<file path="src/rtl/sfifo_rr_sched.sv">
// Round-robin drain scheduler: grants one show-ahead FIFO at a time for up to
// BURST words and forwards its head word to a shared valid/ready sink.
module sfifo_rr_sched #(
    parameter int N     = 4,
    parameter int DW    = 8,
    parameter int BURST = 4,
    parameter int SW    = $clog2(N),
    parameter int CW    = $clog2(BURST + 1)
) (
    input  logic            clk,
    input  logic            reset,
    input  logic            en,
    input  logic [N-1:0]    f_empty,
    input  logic [N*DW-1:0] f_rd,
    output logic [N-1:0]    f_re,
    output logic            o_valid,
    input  logic            o_ready,
    output logic [DW-1:0]   o_data,
    output logic [SW-1:0]   o_src,
    output logic            o_last,
    output logic [N-1:0]    gnt,
    output logic            busy
);

    typedef enum logic {IDLE, XFER} state_t;

    state_t        state;
    logic [SW-1:0] ptr;
    logic [SW-1:0] sel;
    logic [CW-1:0] cnt;

    logic [SW-1:0] winner;
    logic          found;
    logic [SW-1:0] sel_inc;
    logic          beat;
    logic          at_limit;
    int            idx;

    // First non-empty FIFO at or after ptr, wrapping modulo N.
    // NOTE: always_comb uses blocking assignments and gives every output a
    // default first, so no latch is inferred when no requester is found.
    always_comb begin
        found  = 1'b0;
        winner = '0;
        idx    = 0;
        for (int k = 0; k < N; k++) begin
            idx = int'(ptr) + k;
            if (idx >= N) idx = idx - N;
            if (!found && !f_empty[idx]) begin
                found  = 1'b1;
                winner = SW'(idx);
            end
        end
    end

    // Explicit wrap keeps the rotation correct when N is not a power of two.
    assign sel_inc  = (sel == SW'(N - 1)) ? '0 : sel + 1'b1;
    assign at_limit = (cnt == CW'(BURST - 1));

    // Reset gates the handshake so no word is popped on the reset cycle.
    assign o_valid = (state == XFER) && !f_empty[sel] && !reset;
    assign beat    = o_valid && o_ready;
    assign f_re    = beat ? (N'(1) << sel) : '0;
    assign o_last  = o_valid && at_limit;
    assign o_data  = f_rd[sel*DW +: DW];
    assign o_src   = sel;

    // NOTE: sequential state uses non-blocking assignments only.
    always_ff @(posedge clk) begin
        if (reset) begin
            state <= IDLE;
            ptr   <= '0;
            sel   <= '0;
            cnt   <= '0;
            gnt   <= '0;
            busy  <= 1'b0;
        end else begin
            unique case (state)
                IDLE: begin
                    if (en && found) begin
                        sel   <= winner;
                        cnt   <= '0;
                        gnt   <= N'(1) << winner;
                        busy  <= 1'b1;
                        state <= XFER;
                    end
                end
                XFER: begin
                    if (beat) begin
                        cnt <= cnt + 1'b1;
                        if (at_limit) begin
                            state <= IDLE;
                            ptr   <= sel_inc;
                            gnt   <= '0;
                            busy  <= 1'b0;
                        end
                    end else if (f_empty[sel]) begin
                        state <= IDLE;
                        ptr   <= sel_inc;
                        gnt   <= '0;
                        busy  <= 1'b0;
                    end
                end
                default: state <= IDLE;
            endcase
        end
    end

endmodule

</file>
<file path="config.mk">
export PLATFORM = ihp-sg13g2
export DESIGN_NAME = sfifo_rr_sched
export DESIGN_NICKNAME = d
export VERILOG_FILES = /design/src/rtl/sfifo_rr_sched.sv
export SDC_FILE = /design/constraint.sdc
export NUM_CORES = 1
export LEC_CHECK = 0
export ABC_AREA = 1
export ABC_CLOCK_PERIOD_IN_PS = 1500
export BUFFER_PORTS_ARGS = -buffer_cell sg13g2_buf_2
export CAP_MARGIN = 20
export CORE_UTILIZATION = 49
export CTS_CLUSTER_DIAMETER = 60
export DETAILED_ROUTE_END_ITERATION = 10
export GPL_TIMING_DRIVEN = 0
export HOLD_SLACK_MARGIN = 0.03
export PLACE_DENSITY = 0.91
export SYNTH_ARGS = -nofsm -noshare
export SYNTH_HDL_FRONTEND = slang
export SYNTH_SLANG_ARGS = --single-unit
</file>
<file path="constraint.sdc">
create_clock -name clk -period 1.5 [get_ports clk]
set_clock_uncertainty 0.15 [all_clocks]
set_input_delay 0.15 -clock clk [delete_from_list [all_inputs] [get_ports clk]]
set_output_delay 0.15 -clock clk [all_outputs]
set_load 0.03 [all_outputs]
</file>
==> After elaboration in Yosys (flattened, before gate mapping) <==
Index checks and enable logic that the tools add are counted.
{ "word_totals": {"register_bits": 13, "inputBits": 40} }
{ "op_classes": {"n_addsub": 9, "magnitude_cmp": 9, "n_eq_ne": 7, "n_shift": 3, "mux": 49, "n_bitwise": 1, "n_reduce_logical": 20} }
{ "op_table": {"columns": ["operator", "n"], "rows": [
  ["32-bit by 4-bit less-than comparator with 1-bit output, second input constant", 4],
  ["32-bit two-way mux", 4],
  ["32-bit by 6-bit indexed part select with 8-bit output", 1],
  ["1-bit two-way mux", 21],
  ["4-bit two-way mux", 5],
  ["2-bit two-way mux", 8],
  ["3-bit by 3-bit subtractor with 4-bit output, second input constant", 3],
  ["1-bit binary-select mux with 2-bit select", 5],
  ["3-bit >= comparator, second input constant", 3],
  ["1-bit logical AND", 8],
  ["4-bit case mux with 2 select lines", 1],
  ["1-bit by 2-bit left shift with 4-bit output, first input constant", 2],
  ["1-bit zero test", 7],
  ["2-bit by 2-bit adder with 3-bit output, second input constant", 2],
  ["3-bit two-way mux", 2],
  ["3-bit case mux with 2 select lines", 1],
  ["3-bit AND reduction", 2],
  ["2-bit by 1-bit inequality test with 1-bit output, second input constant", 2],
  ["1-bit case mux with 2 select lines", 2],
  ["2-bit AND reduction", 2],
  ["2-bit by 3-bit subtractor with 4-bit output, second input constant", 1],
  ["2-bit by 1-bit adder with 3-bit output, second input constant", 1],
  ["3-bit by 1-bit adder with 3-bit output, second input constant", 1],
  ["3-bit by 2-bit == test with 1-bit output, second input constant", 1],
  ["9 further kinds", 9]
]} }

==> Longest topological paths before layout <==
Gate-level depths: netlist of run 1.
{ "depth": {"ltp_word": 18, "mapped_depth": 14, "depth_no_buf": 13} }

==> Worst setup path before layout of run 1 <==
OpenSTA, ideal clock, no wires.
{ "synth_path": {"kind": "register to output", "from": "register sel[1], in the netlist o_src[1]", "to": "output f_re[0]", "arrival_ns": 1.284, "required_time_ns": 1.200, "slack_ns": -0.084, "stages_incl_launch_ff": 9, "cell_sequence": "dfrbpq_1 > nor2_2 > nand2_1 > o21ai_1 > nor2_1 > nand2_1 > inv_1 > nand2_1 > nor2b_1"} }
{ "synth_via": {"elab_chain_cells": 7, "elab_cells_between_ends": 8, "cone_classes": "shift (1); mux (3); reduce/logical (4)"} }
{ "synth_lines": {"columns": ["item", "line_no", "rtl"], "rows": [
  ["start, declared", "29", "logic [SW-1:0] sel;"],
  ["start signal, assigned", "81", "sel <= winner;"],
  ["1-bit binary-select mux with 2-bit select", "61", "assign o_valid = (state == XFER) && !f_empty[sel] && !reset;"],
  ["1-bit two-way mux (not written as such)", "61", null],
  ["1-bit zero test", "61", null],
  ["1-bit logical AND (2 in a row)", "61", null],
  ["via o_valid", "16", "output logic o_valid,"],
  ["1-bit logical AND", "62", "assign beat = o_valid && o_ready;"],
  ["4-bit two-way mux", "63", "assign f_re = beat ? (N'(1) << sel) : '0;"],
  ["end, declared", "15", "output logic [N-1:0] f_re,"]
]} }
The timed path passes the listed nets, and every way through them passes these cells. The select of a mux whose other input is x is not followed.

==> Worst setup path in the final report of run 1 <==
{ "layout_path": {"from": "register ptr[0]", "to": "register gnt[0]"} }
{ "layout_via": {"elab_chain_cells": 18, "elab_cells_between_ends": 49, "cone_classes": "add/sub (7); order compare (4); eq/ne (1); shift (1); mux (26); reduce/logical (10)"} }
{ "layout_lines": {"columns": ["item", "line_no", "rtl"], "rows": [
  ["start, declared", "28", "logic [SW-1:0] ptr;"],
  ["start signal, assigned", "93", "ptr <= sel_inc;"],
  ["start signal, assigned", "99", "ptr <= sel_inc;"],
  ["2-bit by 1-bit adder with 3-bit output", "47", "idx = int'(ptr) + k;"],
  ["3-bit by 3-bit subtractor with 4-bit output / 3-bit >= comparator (equally long branches)", "48", "if (idx >= N) idx = idx - N;"],
  ["32-bit two-way mux", "48", null],
  ["1-bit binary-select mux with 2-bit select", "49", "if (!found && !f_empty[idx]) begin"],
  ["1-bit two-way mux (not written as such) (2 in a row)", "49", null],
  ["1-bit zero test", "49", null],
  ["1-bit logical AND", "49", null],
  ["1-bit two-way mux", "49", null],
  ["1-bit zero test", "49", null],
  ["1-bit logical AND", "49", null],
  ["1-bit two-way mux", "49", null],
  ["1-bit zero test", "49", null],
  ["1-bit logical AND", "49", null],
  ["2-bit two-way mux / 1-bit two-way mux (equally long branches)", "49", null],
  ["1-bit by 2-bit left shift with 4-bit output / 1-bit logical AND (equally long branches)", "83, 80", null],
  ["4-bit two-way mux / 2-bit inequality test (equally long branches)", null, null],
  ["4-bit case mux with 2 select lines / 3-bit AND reduction (equally long branches)", null, null],
  ["end signal, assigned", "83", "gnt <= N'(1) << winner;"],
  ["end, declared", "21", "output logic [N-1:0] gnt,"]
]} }
Several ways; a longest one is shown, not always the timed one. The select of a mux whose other input is x is not followed.
A chain may end at the register's enable or synchronous reset.

==> run metrics, run 1 <==
TritonRoute pass-1 iters 5; worst-path cell chain buf_16, xnor2_1, nand2_1, nand2_2, buf_1, nor2_1, nor3_1, a21oi_2, nor2_1, nand2_1, a21oi_2; Tapcells 0; failing checks setup timing; outcome finished with violations; vias in the first global route 1470; Num CTS Buffers 3; Synth top cells by count nand2_1 (60), nor2_1 (21), a21oi_1 (15); GP Congestion 0.464; post-synth cell types 24; final wirelength 7240 µm; VDD IR max 0.00534 V; WL per Instance 24.9 µm; NetSw 0.000498 W; CP arrival 1520 ps; switching share of power 0.377; Max-cap violations 0; post-DR vias/cell 5.94; initial antenna violation count 0; final worst-path cycle share 1.07; max incr delay on CP 230 ps; cells after synthesis 181; crit start category flip-flop; hpwl dp 4380 µm; Die Y 99.7 µm; gr usage total 0.0845; DRC 0; Via Count 1729; count leader, synth nand2_1; P&R area growth vs syn 56.3%; Clock Latency Late Sink 180 ps; Synth warnings 1; layout cell share with drive strength beyond 1 0.371; sequential share of power 0.408; root buffer cell buf_2; proportion of power drawn by the clock network 0.095; endpoint class of the critical path flip-flop; # setup viols final 11; routed wl Metal4 858 µm; die width 99.7 µm; Power Total 0.00132 W; critical path class reg2reg; Setup WS post-layout -111 ps; die area 9940 µm²; slew margin rel. 0.914; critical path peak fanout 6; std cell rows 16; TritonCTS clock tree done; post-route ant nets 0; WL Metal3 3040 µm; ys flop type dfrbpq_1; port bufs 60; mapped cell area 2050 µm²; Final Max Slew Viols 0; top cell type by total area after synthesis dfrbpq_1; CP required 1410 ps; Worst-Margin Slew 215 ps; initial core utilization 0.527; static leakage 71.0 nW; fraction of power consumed by combinational cells 0.497; # nets final 332; largest net degree at the start of global routing 9; Reg clk slew, reported paths 90 ps; setup TNS -644 ps; Max Clk Rate 0.621 GHz; Crit path max-delay family simple AND/OR/NAND/NOR gates; Seq cells post-synth 13; IO Count 61; max-fanout violation count 0; Yosys top cell area share 0.311; RSZ-0062 raised after global routing yes; Clock Sinks 13; grt ovf 0; CTS Buffer Depth 2; crit path max-delay cell type dfrbpq_2; core area 3890 µm²; first-pass GRT wire length 9270 µm; Cell Pwr Density 413 nW/µm²; worst hold path class in2reg; Pint 0.000823 W; CTS H-tree lvls 1; post-synthesis sequential area ratio 0.311; syn_area_per_cell 11.3 µm²; Detailed Route Iter0 Violations 202; Antenna Cells 0; Crit path buffers/inverters 2; crit path time final 1610 ps; Synth area leaders dfrbpq_1 (31%), nand2_1 (21%), nor2_1 (7.4%); final hold vios 0; Metal2 wire length 3300 µm
[layout by cell type, fill, tap and decap left out, types with 9 or more instances in the layout]
master    synthesis  final
inv_1            14     14
nand3_1          14     14
buf_2             0     62
nand2_1          60     49
a21oi_1          15     10
a22oi_1          13     13
dfrbpq_1         13     10
buf_1             1     27
nand2_2           2     13
tiehi             1     13
nor2_1           21     13
nor2_2            1      9
[layout make-up]
cell class              count  area, µm²
multi-input cells         147       1350
repair buffers             95        958
fillers                   153        686
flip-flops and latches     13        642
inverters                  17        107
tie cells                  13       94.3
clock buffers               3       27.2
plain buffers               2       21.8
clock inverters             1       5.44
[worst reg2reg max path, stage delays in order, from the launching register on]
cell and delay (ps):
dfrbpq_2 230, buf_16 80, xnor2_1 190, nand2_1 120, nand2_2 60, buf_1 80, nor2_1 50, nor3_1 160
a21oi_2 90, nor2_1 90, nand2_1 110, a21oi_2 80
[cell families (layout without fill, tap and decap cells)]
group,Yosys count,after routing,share of synthesized area
AND/OR/NAND/NOR,109,109,0.419
AO/OA/AOI/OAI,36,36,0.172
buffers and inverters,20,118,0.0806
flip-flops,13,13,0.311
XOR/XNOR,2,2,0.0142
other,1,13,0.00354
[sequential cells by signal, indices dropped and copies added (netlist names)]
name,count
busy,1
gnt,4
o_src,2
cnt,3
state,1
ptr,2
[routing by layer]
layer,track usage,vias to the layer above,share of wire
Metal1,-,811,-
Metal2,0.214,779,0.46
Metal3,0.129,134,0.42
Metal4,0.00551,5,0.12
Metal5,0,-,0.0057
[power groups by stage]
stage               clock (W)  sequential [W]  combinational, W
finish               0.000125        0.000540          0.000657
floorplan                   0        0.000565          0.000314
global placement            0        0.000544          0.000482
global route         0.000135        0.000541          0.000715
detailed placement          0        0.000546          0.000499
CTS                  0.000119        0.000539          0.000558
[worst paths after layout]
kind / depth (start not counted) / slack, ps / end / start
hold reg to reg: 2 / 180 / o_src[0] / o_src[0]
setup reg to reg: 11 / -110 / gnt[0] / ptr[0]
hold / removal: 4 / 120 / cnt[0] / reset
setup / recovery: 11 / -110 / gnt[0] / ptr[0]
[timing repair]
action / 4_1_cts / 5_1_grt
resized for setup: 26 / 27
endpoints found under the setup margin: 16 / 25
hold buffers: 2 / 0
pin swaps: 9 / 21
endpoints found under the hold margin: 7 / 0
setup buffers: 17 / 18
[metrics by stage]
stage          setup WS (ps)   util  hold slack [ps]  instances  cell area (µm²)
3_5_place_dp            -369  0.704              157        260             2740
6_report                -111  0.824              117        291             3200
5_1_grt                 -244  0.824              129        291             3200
3_3_place_gp          0.0434  0.691              132        253             2690
2_1_floorplan          -4.31      -             52.7        193             2140
4_1_cts                 6.34  0.774             89.8        282             3010
Note: power is estimated with default switching activity, not from simulation.
==> run 2: changes to the inputs <==
--- a/config.mk
+++ b/config.mk
@@ -6,7 +6,7 @@
 export NUM_CORES = 1
 export LEC_CHECK = 0
 export ABC_AREA = 1
-export ABC_CLOCK_PERIOD_IN_PS = 1500
+export ABC_CLOCK_PERIOD_IN_PS = 1800
 export BUFFER_PORTS_ARGS = -buffer_cell sg13g2_buf_2
 export CAP_MARGIN = 20
 export CORE_UTILIZATION = 49
==> constraint.sdc (replaced) <==
create_clock -name clk -period 1.8 [get_ports clk]
set_clock_uncertainty 0.15 [all_clocks]
set_input_delay 0.18 -clock clk [delete_from_list [all_inputs] [get_ports clk]]
set_output_delay 0.18 -clock clk [all_outputs]
set_load 0.03 [all_outputs]
==> run 2 against run 1 <==
  * The flow now finishes without violations
  * Clock power down 21%
  * Critical path depth up 3
  * Final area down 10%
  * Hold slack worse by 46 ps
  * Sequential power down 17%
  * Worst setup slack better by 240 ps
  * Highest routed layer is now Metal4
==> run metrics, run 2 (synthesis gave the netlist of run 1 again) <==
# nets final 312 (was 332); max incr delay on CP 220 ps (was 230 ps); TritonCTS clock tree done (unchanged); setup TNS 0 ps (was -644 ps); Crit path max-delay family simple AND/OR/NAND/NOR gates (unchanged); Reg-to-Reg Start ptr[0] (unchanged); IO Count 61 (unchanged); WL per Instance 20.0 µm (was 24.9 µm); final wirelength 5430 µm (was 7240 µm); Pint 0.000645 W (was 0.000823 W); gr usage total 0.0744 (was 0.0845); critical path depth 14 (was 11); switching share of power 0.352 (was 0.377); Max Clk Rate 0.598 GHz (was 0.621 GHz); initial core utilization 0.527 (unchanged); worst-path cell chain buf_16, buf_4, xnor2_1, buf_2, nand2_1, nand2_2, nor2b_2, nand3b_1, nand3_1, buf_1, buf_1, nand2_1, nand2_1, a21oi_1 (was buf_16, xnor2_1, nand2_1, nand2_2, buf_1, nor2_1, nor3_1, a21oi_2, nor2_1, nand2_1, a21oi_2); Clock Latency Late Sink 170 ps (was 180 ps); most common cell after layout, fill and taps aside buf_2 (unchanged); Detailed Route Iter0 Violations 74 (was 202); Crit path buffers/inverters 5 (was 2); worst hold path class in2reg (unchanged); worst hold path startpoint en (was reset); Critical path origin ptr[0] (unchanged); outcome completed (was finished with violations); Most flops, register gnt (unchanged); TritonRoute pass-1 iters 4 (was 5); crit path max-delay cell type dfrbpq_2 (unchanged); initial antenna violation count 0 (unchanged); routed wl Metal4 157 µm (was 858 µm); Cell Pwr Density 346 nW/µm² (was 413 nW/µm²); CTS Buffer Depth 2 (unchanged); grt ovf 0 (unchanged); crit path time final 1670 ps (was 1610 ps); # setup viols final 0 (was 11); die width 99.7 µm (unchanged); post-DR vias/cell 5.32 (was 5.94); die area 9940 µm² (unchanged); max-fanout violation count 0 (unchanged); Worst-Margin Slew 162 ps (was 215 ps); CP most frequent cell nand2_1; largest net degree at the start of global routing 9 (unchanged); WL Metal3 2620 µm (was 3040 µm); Power Total 0.000994 W (was 0.00132 W); Max-cap violations 0 (unchanged); slew margin rel. 0.935 (was 0.914); Reg clk slew, reported paths 80 ps (was 90 ps); fraction of power consumed by combinational cells 0.451 (was 0.497); crit start category flip-flop (unchanged); final hold vios 0 (unchanged); P&R area growth vs syn 40.4% (was 56.3%); R2R cell count 14 (was 11); post-route ant nets 0 (unchanged); endpoint class of the critical path flip-flop (unchanged); hold path cells 3 (was 4); Num CTS Buffers 3 (unchanged); Largest register FFs 4 (unchanged); static leakage 80.1 nW (was 71.0 nW); proportion of power drawn by the clock network 0.099 (was 0.095); commonest non-fill, non-tap cells in the layout buf_2 (65), nand2_1 (58), nor2_1 (20) (was buf_2 (62), nand2_1 (49), buf_1 (27)); Via Count 1443 (was 1729); worst hold margin 71.5 ps (was 117 ps); CP arrival 1590 ps (was 1520 ps); sequential cell area 642 µm² (unchanged); Clock Sinks 13 (unchanged); final worst-path cycle share 0.929 (was 1.07); critical path peak fanout 8 (was 6); GP Congestion 0.461 (was 0.464); core area 3890 µm² (unchanged); CTS H-tree lvls 1 (unchanged); root buffer cell buf_2 (unchanged); std cell rows 16 (unchanged); hpwl dp 4440 µm (was 4380 µm); Antenna Cells 0 (unchanged); Metal2 wire length 2650 µm (was 3300 µm); top flop regs gnt (4), cnt (3) (unchanged); FILL cells 199 (was 153); NetSw 0.000350 W (was 0.000498 W); port bufs 60 (unchanged); vias in the first global route 1359 (was 1470); sequential share of power 0.450 (was 0.408); Multi-input gate area 1250 µm² (was 1350 µm²); Die Y 99.7 µm (unchanged); DRC 0 (unchanged); VDD IR max 0.00687 V (was 0.00534 V); Final Util 0.740 (was 0.824); layout cell share with drive strength beyond 1 0.310 (was 0.371); Tapcells 0 (unchanged); Final Max Slew Viols 0 (unchanged); critical path class reg2reg (unchanged); first-pass GRT wire length 8400 µm (was 9270 µm); CP required 1710 ps (was 1410 ps)
run 2: cell types whose count changed in the layout (fill, tap and decap cells not counted), sizes merged:
cell	delta
buf	-19
dlygate4sd3	-1
run 2: path summary, 6_finish.rpt:
path / to / slack (ps)
hold reg to reg: busy / 150
setup reg to reg: gnt[1] / 130
setup / recovery: gnt[1] / 130
hold / removal: state / 70
run 2: power groups by stage:
| stage | registers, W | clock network, W | logic [W] |
|---|---|---|---|
| floorplan | 0.000471 | 0 | 0.000261 |
| global placement | 0.000454 | 0 | 0.000401 |
| detailed placement | 0.000454 | 0 | 0.000418 |
| CTS | 0.000445 | 0.000100 | 0.000425 |
| global route | 0.000449 | 0.000112 | 0.000496 |
| finish | 0.000447 | 0.0000984 | 0.000449 |
run 2: layer usage:
layer,global-route usage,share of wire,vias up
Metal4,0,0.029,0
Metal1,-,-,773
Metal5,0,0,-
Metal3,0.120,0.48,38
Metal2,0.186,0.49,632
run 2: stage by stage:
stage / cell area, µm² / setup WS (ps) / cells
3_3_place_gp: 2680 / 296 / 253
6_report: 2880 / 128 / 271
5_1_grt: 2880 / -15.2 / 271
4_1_cts: 2790 / 15.4 / 265
2_1_floorplan: 2140 / 186 / 193
3_5_place_dp: 2730 / -84.1 / 260
run 2: area by class of cell:
cell class / count / share of cell area
buffer: 3 / 0.0233
clock buffer: 3 / 0.00946
clock inverter: 1 / 0.00189
inverter: 17 / 0.0353
multi-input combinational: 147 / 0.435
sequential: 13 / 0.223
tie: 13 / 0.0328
timing repair buffer: 74 / 0.239
run 2: repair_timing:
action	in CTS	in global routing
setup buffers	0	6
setup endpoints to repair	11	13
gates resized for setup	5	11
pin swaps	0	6
hold buffers	1	0
hold endpoints to repair	1	0
run 2: worst register-to-register path, stage by stage, from the launching register on:
cell      delay [ps]
dfrbpq_2         220
buf_16            80
buf_4             90
xnor2_1          100
buf_2            110
nand2_1           50
nand2_2           70
nor2b_2           70
nand3b_1         130
nand3_1          100
buf_1             90
buf_1             70
nand2_1           90
nand2_1           70
a21oi_1           70
==> run 3: changes to the inputs <==
--- a/config.mk
+++ b/config.mk
@@ -5,16 +5,16 @@
 export SDC_FILE = /design/constraint.sdc
 export NUM_CORES = 1
 export LEC_CHECK = 0
-export ABC_AREA = 1
 export ABC_CLOCK_PERIOD_IN_PS = 1800
 export BUFFER_PORTS_ARGS = -buffer_cell sg13g2_buf_2
 export CAP_MARGIN = 20
-export CORE_UTILIZATION = 49
+export CORE_AREA = 18 18 81 84
 export CTS_CLUSTER_DIAMETER = 60
 export DETAILED_ROUTE_END_ITERATION = 10
+export DIE_AREA = 0 0 99 102
 export GPL_TIMING_DRIVEN = 0
 export HOLD_SLACK_MARGIN = 0.03
-export PLACE_DENSITY = 0.91
+export PLACE_DENSITY = 0.88
 export SYNTH_ARGS = -nofsm -noshare
 export SYNTH_HDL_FRONTEND = slang
 export SYNTH_SLANG_ARGS = --single-unit
==> run 3 against run 2 <==
  * Clock power is 1% lower
  * Worst setup slack worse by 30 ps
  * Via count is 27% lower
  * Sequential share of layout area is 3.6 points higher
  * Global-route usage is 0.57 points lower
  * Register-to-register slack better by 250 ps
  * Count of clock-buffer cells in the layout stayed put
  * Die area is 1.6% higher
  * First-iteration DRC count is 30% higher
  * Critical path type is now reg2out
==> run metrics, run 3 <==
Top Metal Used Metal4 (unchanged); CTS H-tree lvls 1 (unchanged); Hold Buf Count CTS 0 (was 1); hpwl dp 4390 µm (was 4440 µm); Die Y 102 µm (was 99.7 µm); count leader, synth dfrbpq_1 (was nand2_1); Via Count 1059 (was 1443); syn_area_per_cell 16.7 µm² (was 11.3 µm²); initial antenna violation count 0 (unchanged); Largest register FFs 4 (unchanged); Tapcells 0 (unchanged); RSZ-0062 raised after global routing no; WL Metal3 2420 µm (was 2620 µm); critical path peak fanout 7 (was 8); core area 4010 µm² (was 3890 µm²); largest net degree at the start of global routing 9 (unchanged); Max-cap violations 0 (unchanged); static leakage 113 nW (was 80.1 nW); Setup Buffers After CTS 0 (unchanged); commonest non-fill, non-tap cells in the layout buf_2 (64), dfrbpq_1 (13), tiehi (13) (was buf_2 (65), nand2_1 (58), nor2_1 (20)); FILL cells 209 (was 199); hold path cells 4 (was 3); DRC 0 (unchanged); Resize count post-CTS 0 (was 5); die area 10100 µm² (was 9940 µm²); Most flops, register gnt (unchanged); layout cell share with drive strength beyond 1 0.362 (was 0.310); P&R area growth vs syn 39.0% (was 40.4%); routed wl Metal4 102 µm (was 157 µm); vias in the first global route 1069 (was 1359); critical path class reg2out (was reg2reg); Yosys top cell area share 0.361 (was 0.311); GP Congestion 0.486 (was 0.461); TritonCTS clock tree done (unchanged); sequential cell area 637 µm² (was 642 µm²); gr usage total 0.0687 (was 0.0744); Antenna Cells 0 (unchanged); Detailed Route Iter0 Violations 96 (was 74); Seq cells post-synth 13 (unchanged); cells after synthesis 106 (was 181); port bufs 60 (unchanged); crit path time final 1700 ps (was 1670 ps); Final Util 0.612 (was 0.740); top cell type by total area after synthesis dfrbpq_1 (unchanged); final worst-path cycle share 0.945 (was 0.929); TritonRoute pass-1 iters 4 (unchanged); most common cell after layout, fill and taps aside buf_2 (unchanged); final wirelength 4990 µm (was 5430 µm); Final Max Slew Viols 0 (unchanged); Reg clk slew, reported paths 80 ps (about the same); max-fanout violation count 0 (unchanged); # setup viols final 0 (unchanged); Finished Cell Area 2450 µm² (was 2880 µm²); VDD IR max 0.00273 V (was 0.00687 V); Synth warnings 1 (unchanged); worst hold margin 85.7 ps (was 71.5 ps); worst hold path class in2reg (unchanged); crit start category flip-flop (unchanged); Clock Sinks 13 (unchanged); Num CTS Buffers 3 (unchanged); die width 99 µm (was 99.7 µm); ys flop type dfrbpq_1 (unchanged); Synth area leaders dfrbpq_1 (36%), mux4_1 (19%), o21ai_1 (4.1%) (was dfrbpq_1 (31%), nand2_1 (21%), nor2_1 (7.4%)); post-synthesis sequential area ratio 0.361 (was 0.311); Worst-Margin Slew 291 ps (was 162 ps); post-DR vias/cell 5.72 (was 5.32); WL per Instance 27.0 µm (was 20.0 µm); final hold vios 0 (unchanged); Post-Place Cell Area 2420 µm² (was 2730 µm²); top flop regs gnt (4), cnt (3) (unchanged); post-synth cell types 27 (was 24); initial core utilization 0.440 (was 0.527); Max Clk Rate 0.588 GHz (was 0.598 GHz); # nets final 226 (was 312); IO Count 61 (unchanged); CTS Buffer Depth 2 (unchanged); CP arrival 1370 ps (was 1590 ps); CP required 1470 ps (was 1710 ps); first-pass GRT wire length 7600 µm (was 8400 µm); Clock Latency Late Sink 170 ps (about the same); Metal2 wire length 2470 µm (was 2650 µm); std cell rows 17 (was 16); Synth top cells by count dfrbpq_1 (13), inv_1 (10), mux4_1 (9), nor2_1 (9), o21ai_1 (8) (was nand2_1 (60), nor2_1 (21), a21oi_1 (15)); outcome completed (unchanged); post-route ant nets 0 (unchanged); Cell Pwr Density 275 nW/µm² (was 346 nW/µm²); slew margin rel. 0.884 (was 0.935); endpoint class of the critical path output pin (was flip-flop); Multi-input gate area 992 µm² (was 1250 µm²); grt ovf 0 (unchanged); root buffer cell buf_2 (unchanged); mapped cell area 1770 µm² (was 2050 µm²); R2R cell count 6 (was 14); setup TNS 0 ps (unchanged)
run 3: worst paths after layout:
path | startpoint | end | slack, ps
worst max-delay path | o_src[0] | f_re[1] | 100
worst min-delay path | en | cnt[1] | 90
worst max register to register | o_src[0] | gnt[2] | 380
worst min register to register | busy | busy | 150
run 3: area by class of cell:
type,instances,share of cell area
tie,13,0.0385
multi-input combinational,75,0.405
timing repair buffer,63,0.232
buffer,7,0.0303
inverter,10,0.0222
clock inverter,1,0.00222
sequential,13,0.260
clock buffer,3,0.0111
run 3: cell families after synthesis:
family | Yosys count | share of synthesized area
simple gates | 41 | 0.209
xor+xnor | 2 | 0.0164
buf+inv | 17 | 0.0730
compound gates | 20 | 0.112
mux | 12 | 0.225
flops | 13 | 0.361
other cells | 1 | 0.00411
run 3: worst max-delay path, cell delays in order, from the launching register on:
cell      delay [ps]
dfrbpq_1         220
buf_8             90
mux4_1           240
or2_1            160
or2_1            130
buf_4             90
nor3_1           110
buf_2            160
run 3: power breakdown:
| group | switching (W) | internal [W] |
|---|---|---|
| Clock | 0.0000616 | 0.0000353 |
| Combinational | 0.0000888 | 0.0000816 |
| Sequential | 0.00000590 | 0.000402 |
| Total | 0.000156 | 0.000519 |
run 3: per-stage QoR:
| stage | power, W | instances | worst slack (ps) |
|---|---|---|---|
| 6_report | 0.000675 | 185 | 98.4 |
| 2_1_floorplan | 0.000516 | 118 | 211 |
| 4_1_cts | 0.000678 | 185 | 69.2 |
| 3_5_place_dp | 0.000586 | 181 | 283 |
| 3_3_place_gp | 0.000579 | 178 | 369 |
| 5_1_grt | 0.000702 | 185 | 10.7 |
run 3: layer usage:
layer / vias to the layer above / track usage
Metal1: 544 / -
Metal2: 487 / 0.171
Metal3: 28 / 0.110
Metal4: 0 / 0
Metal5: - / 0
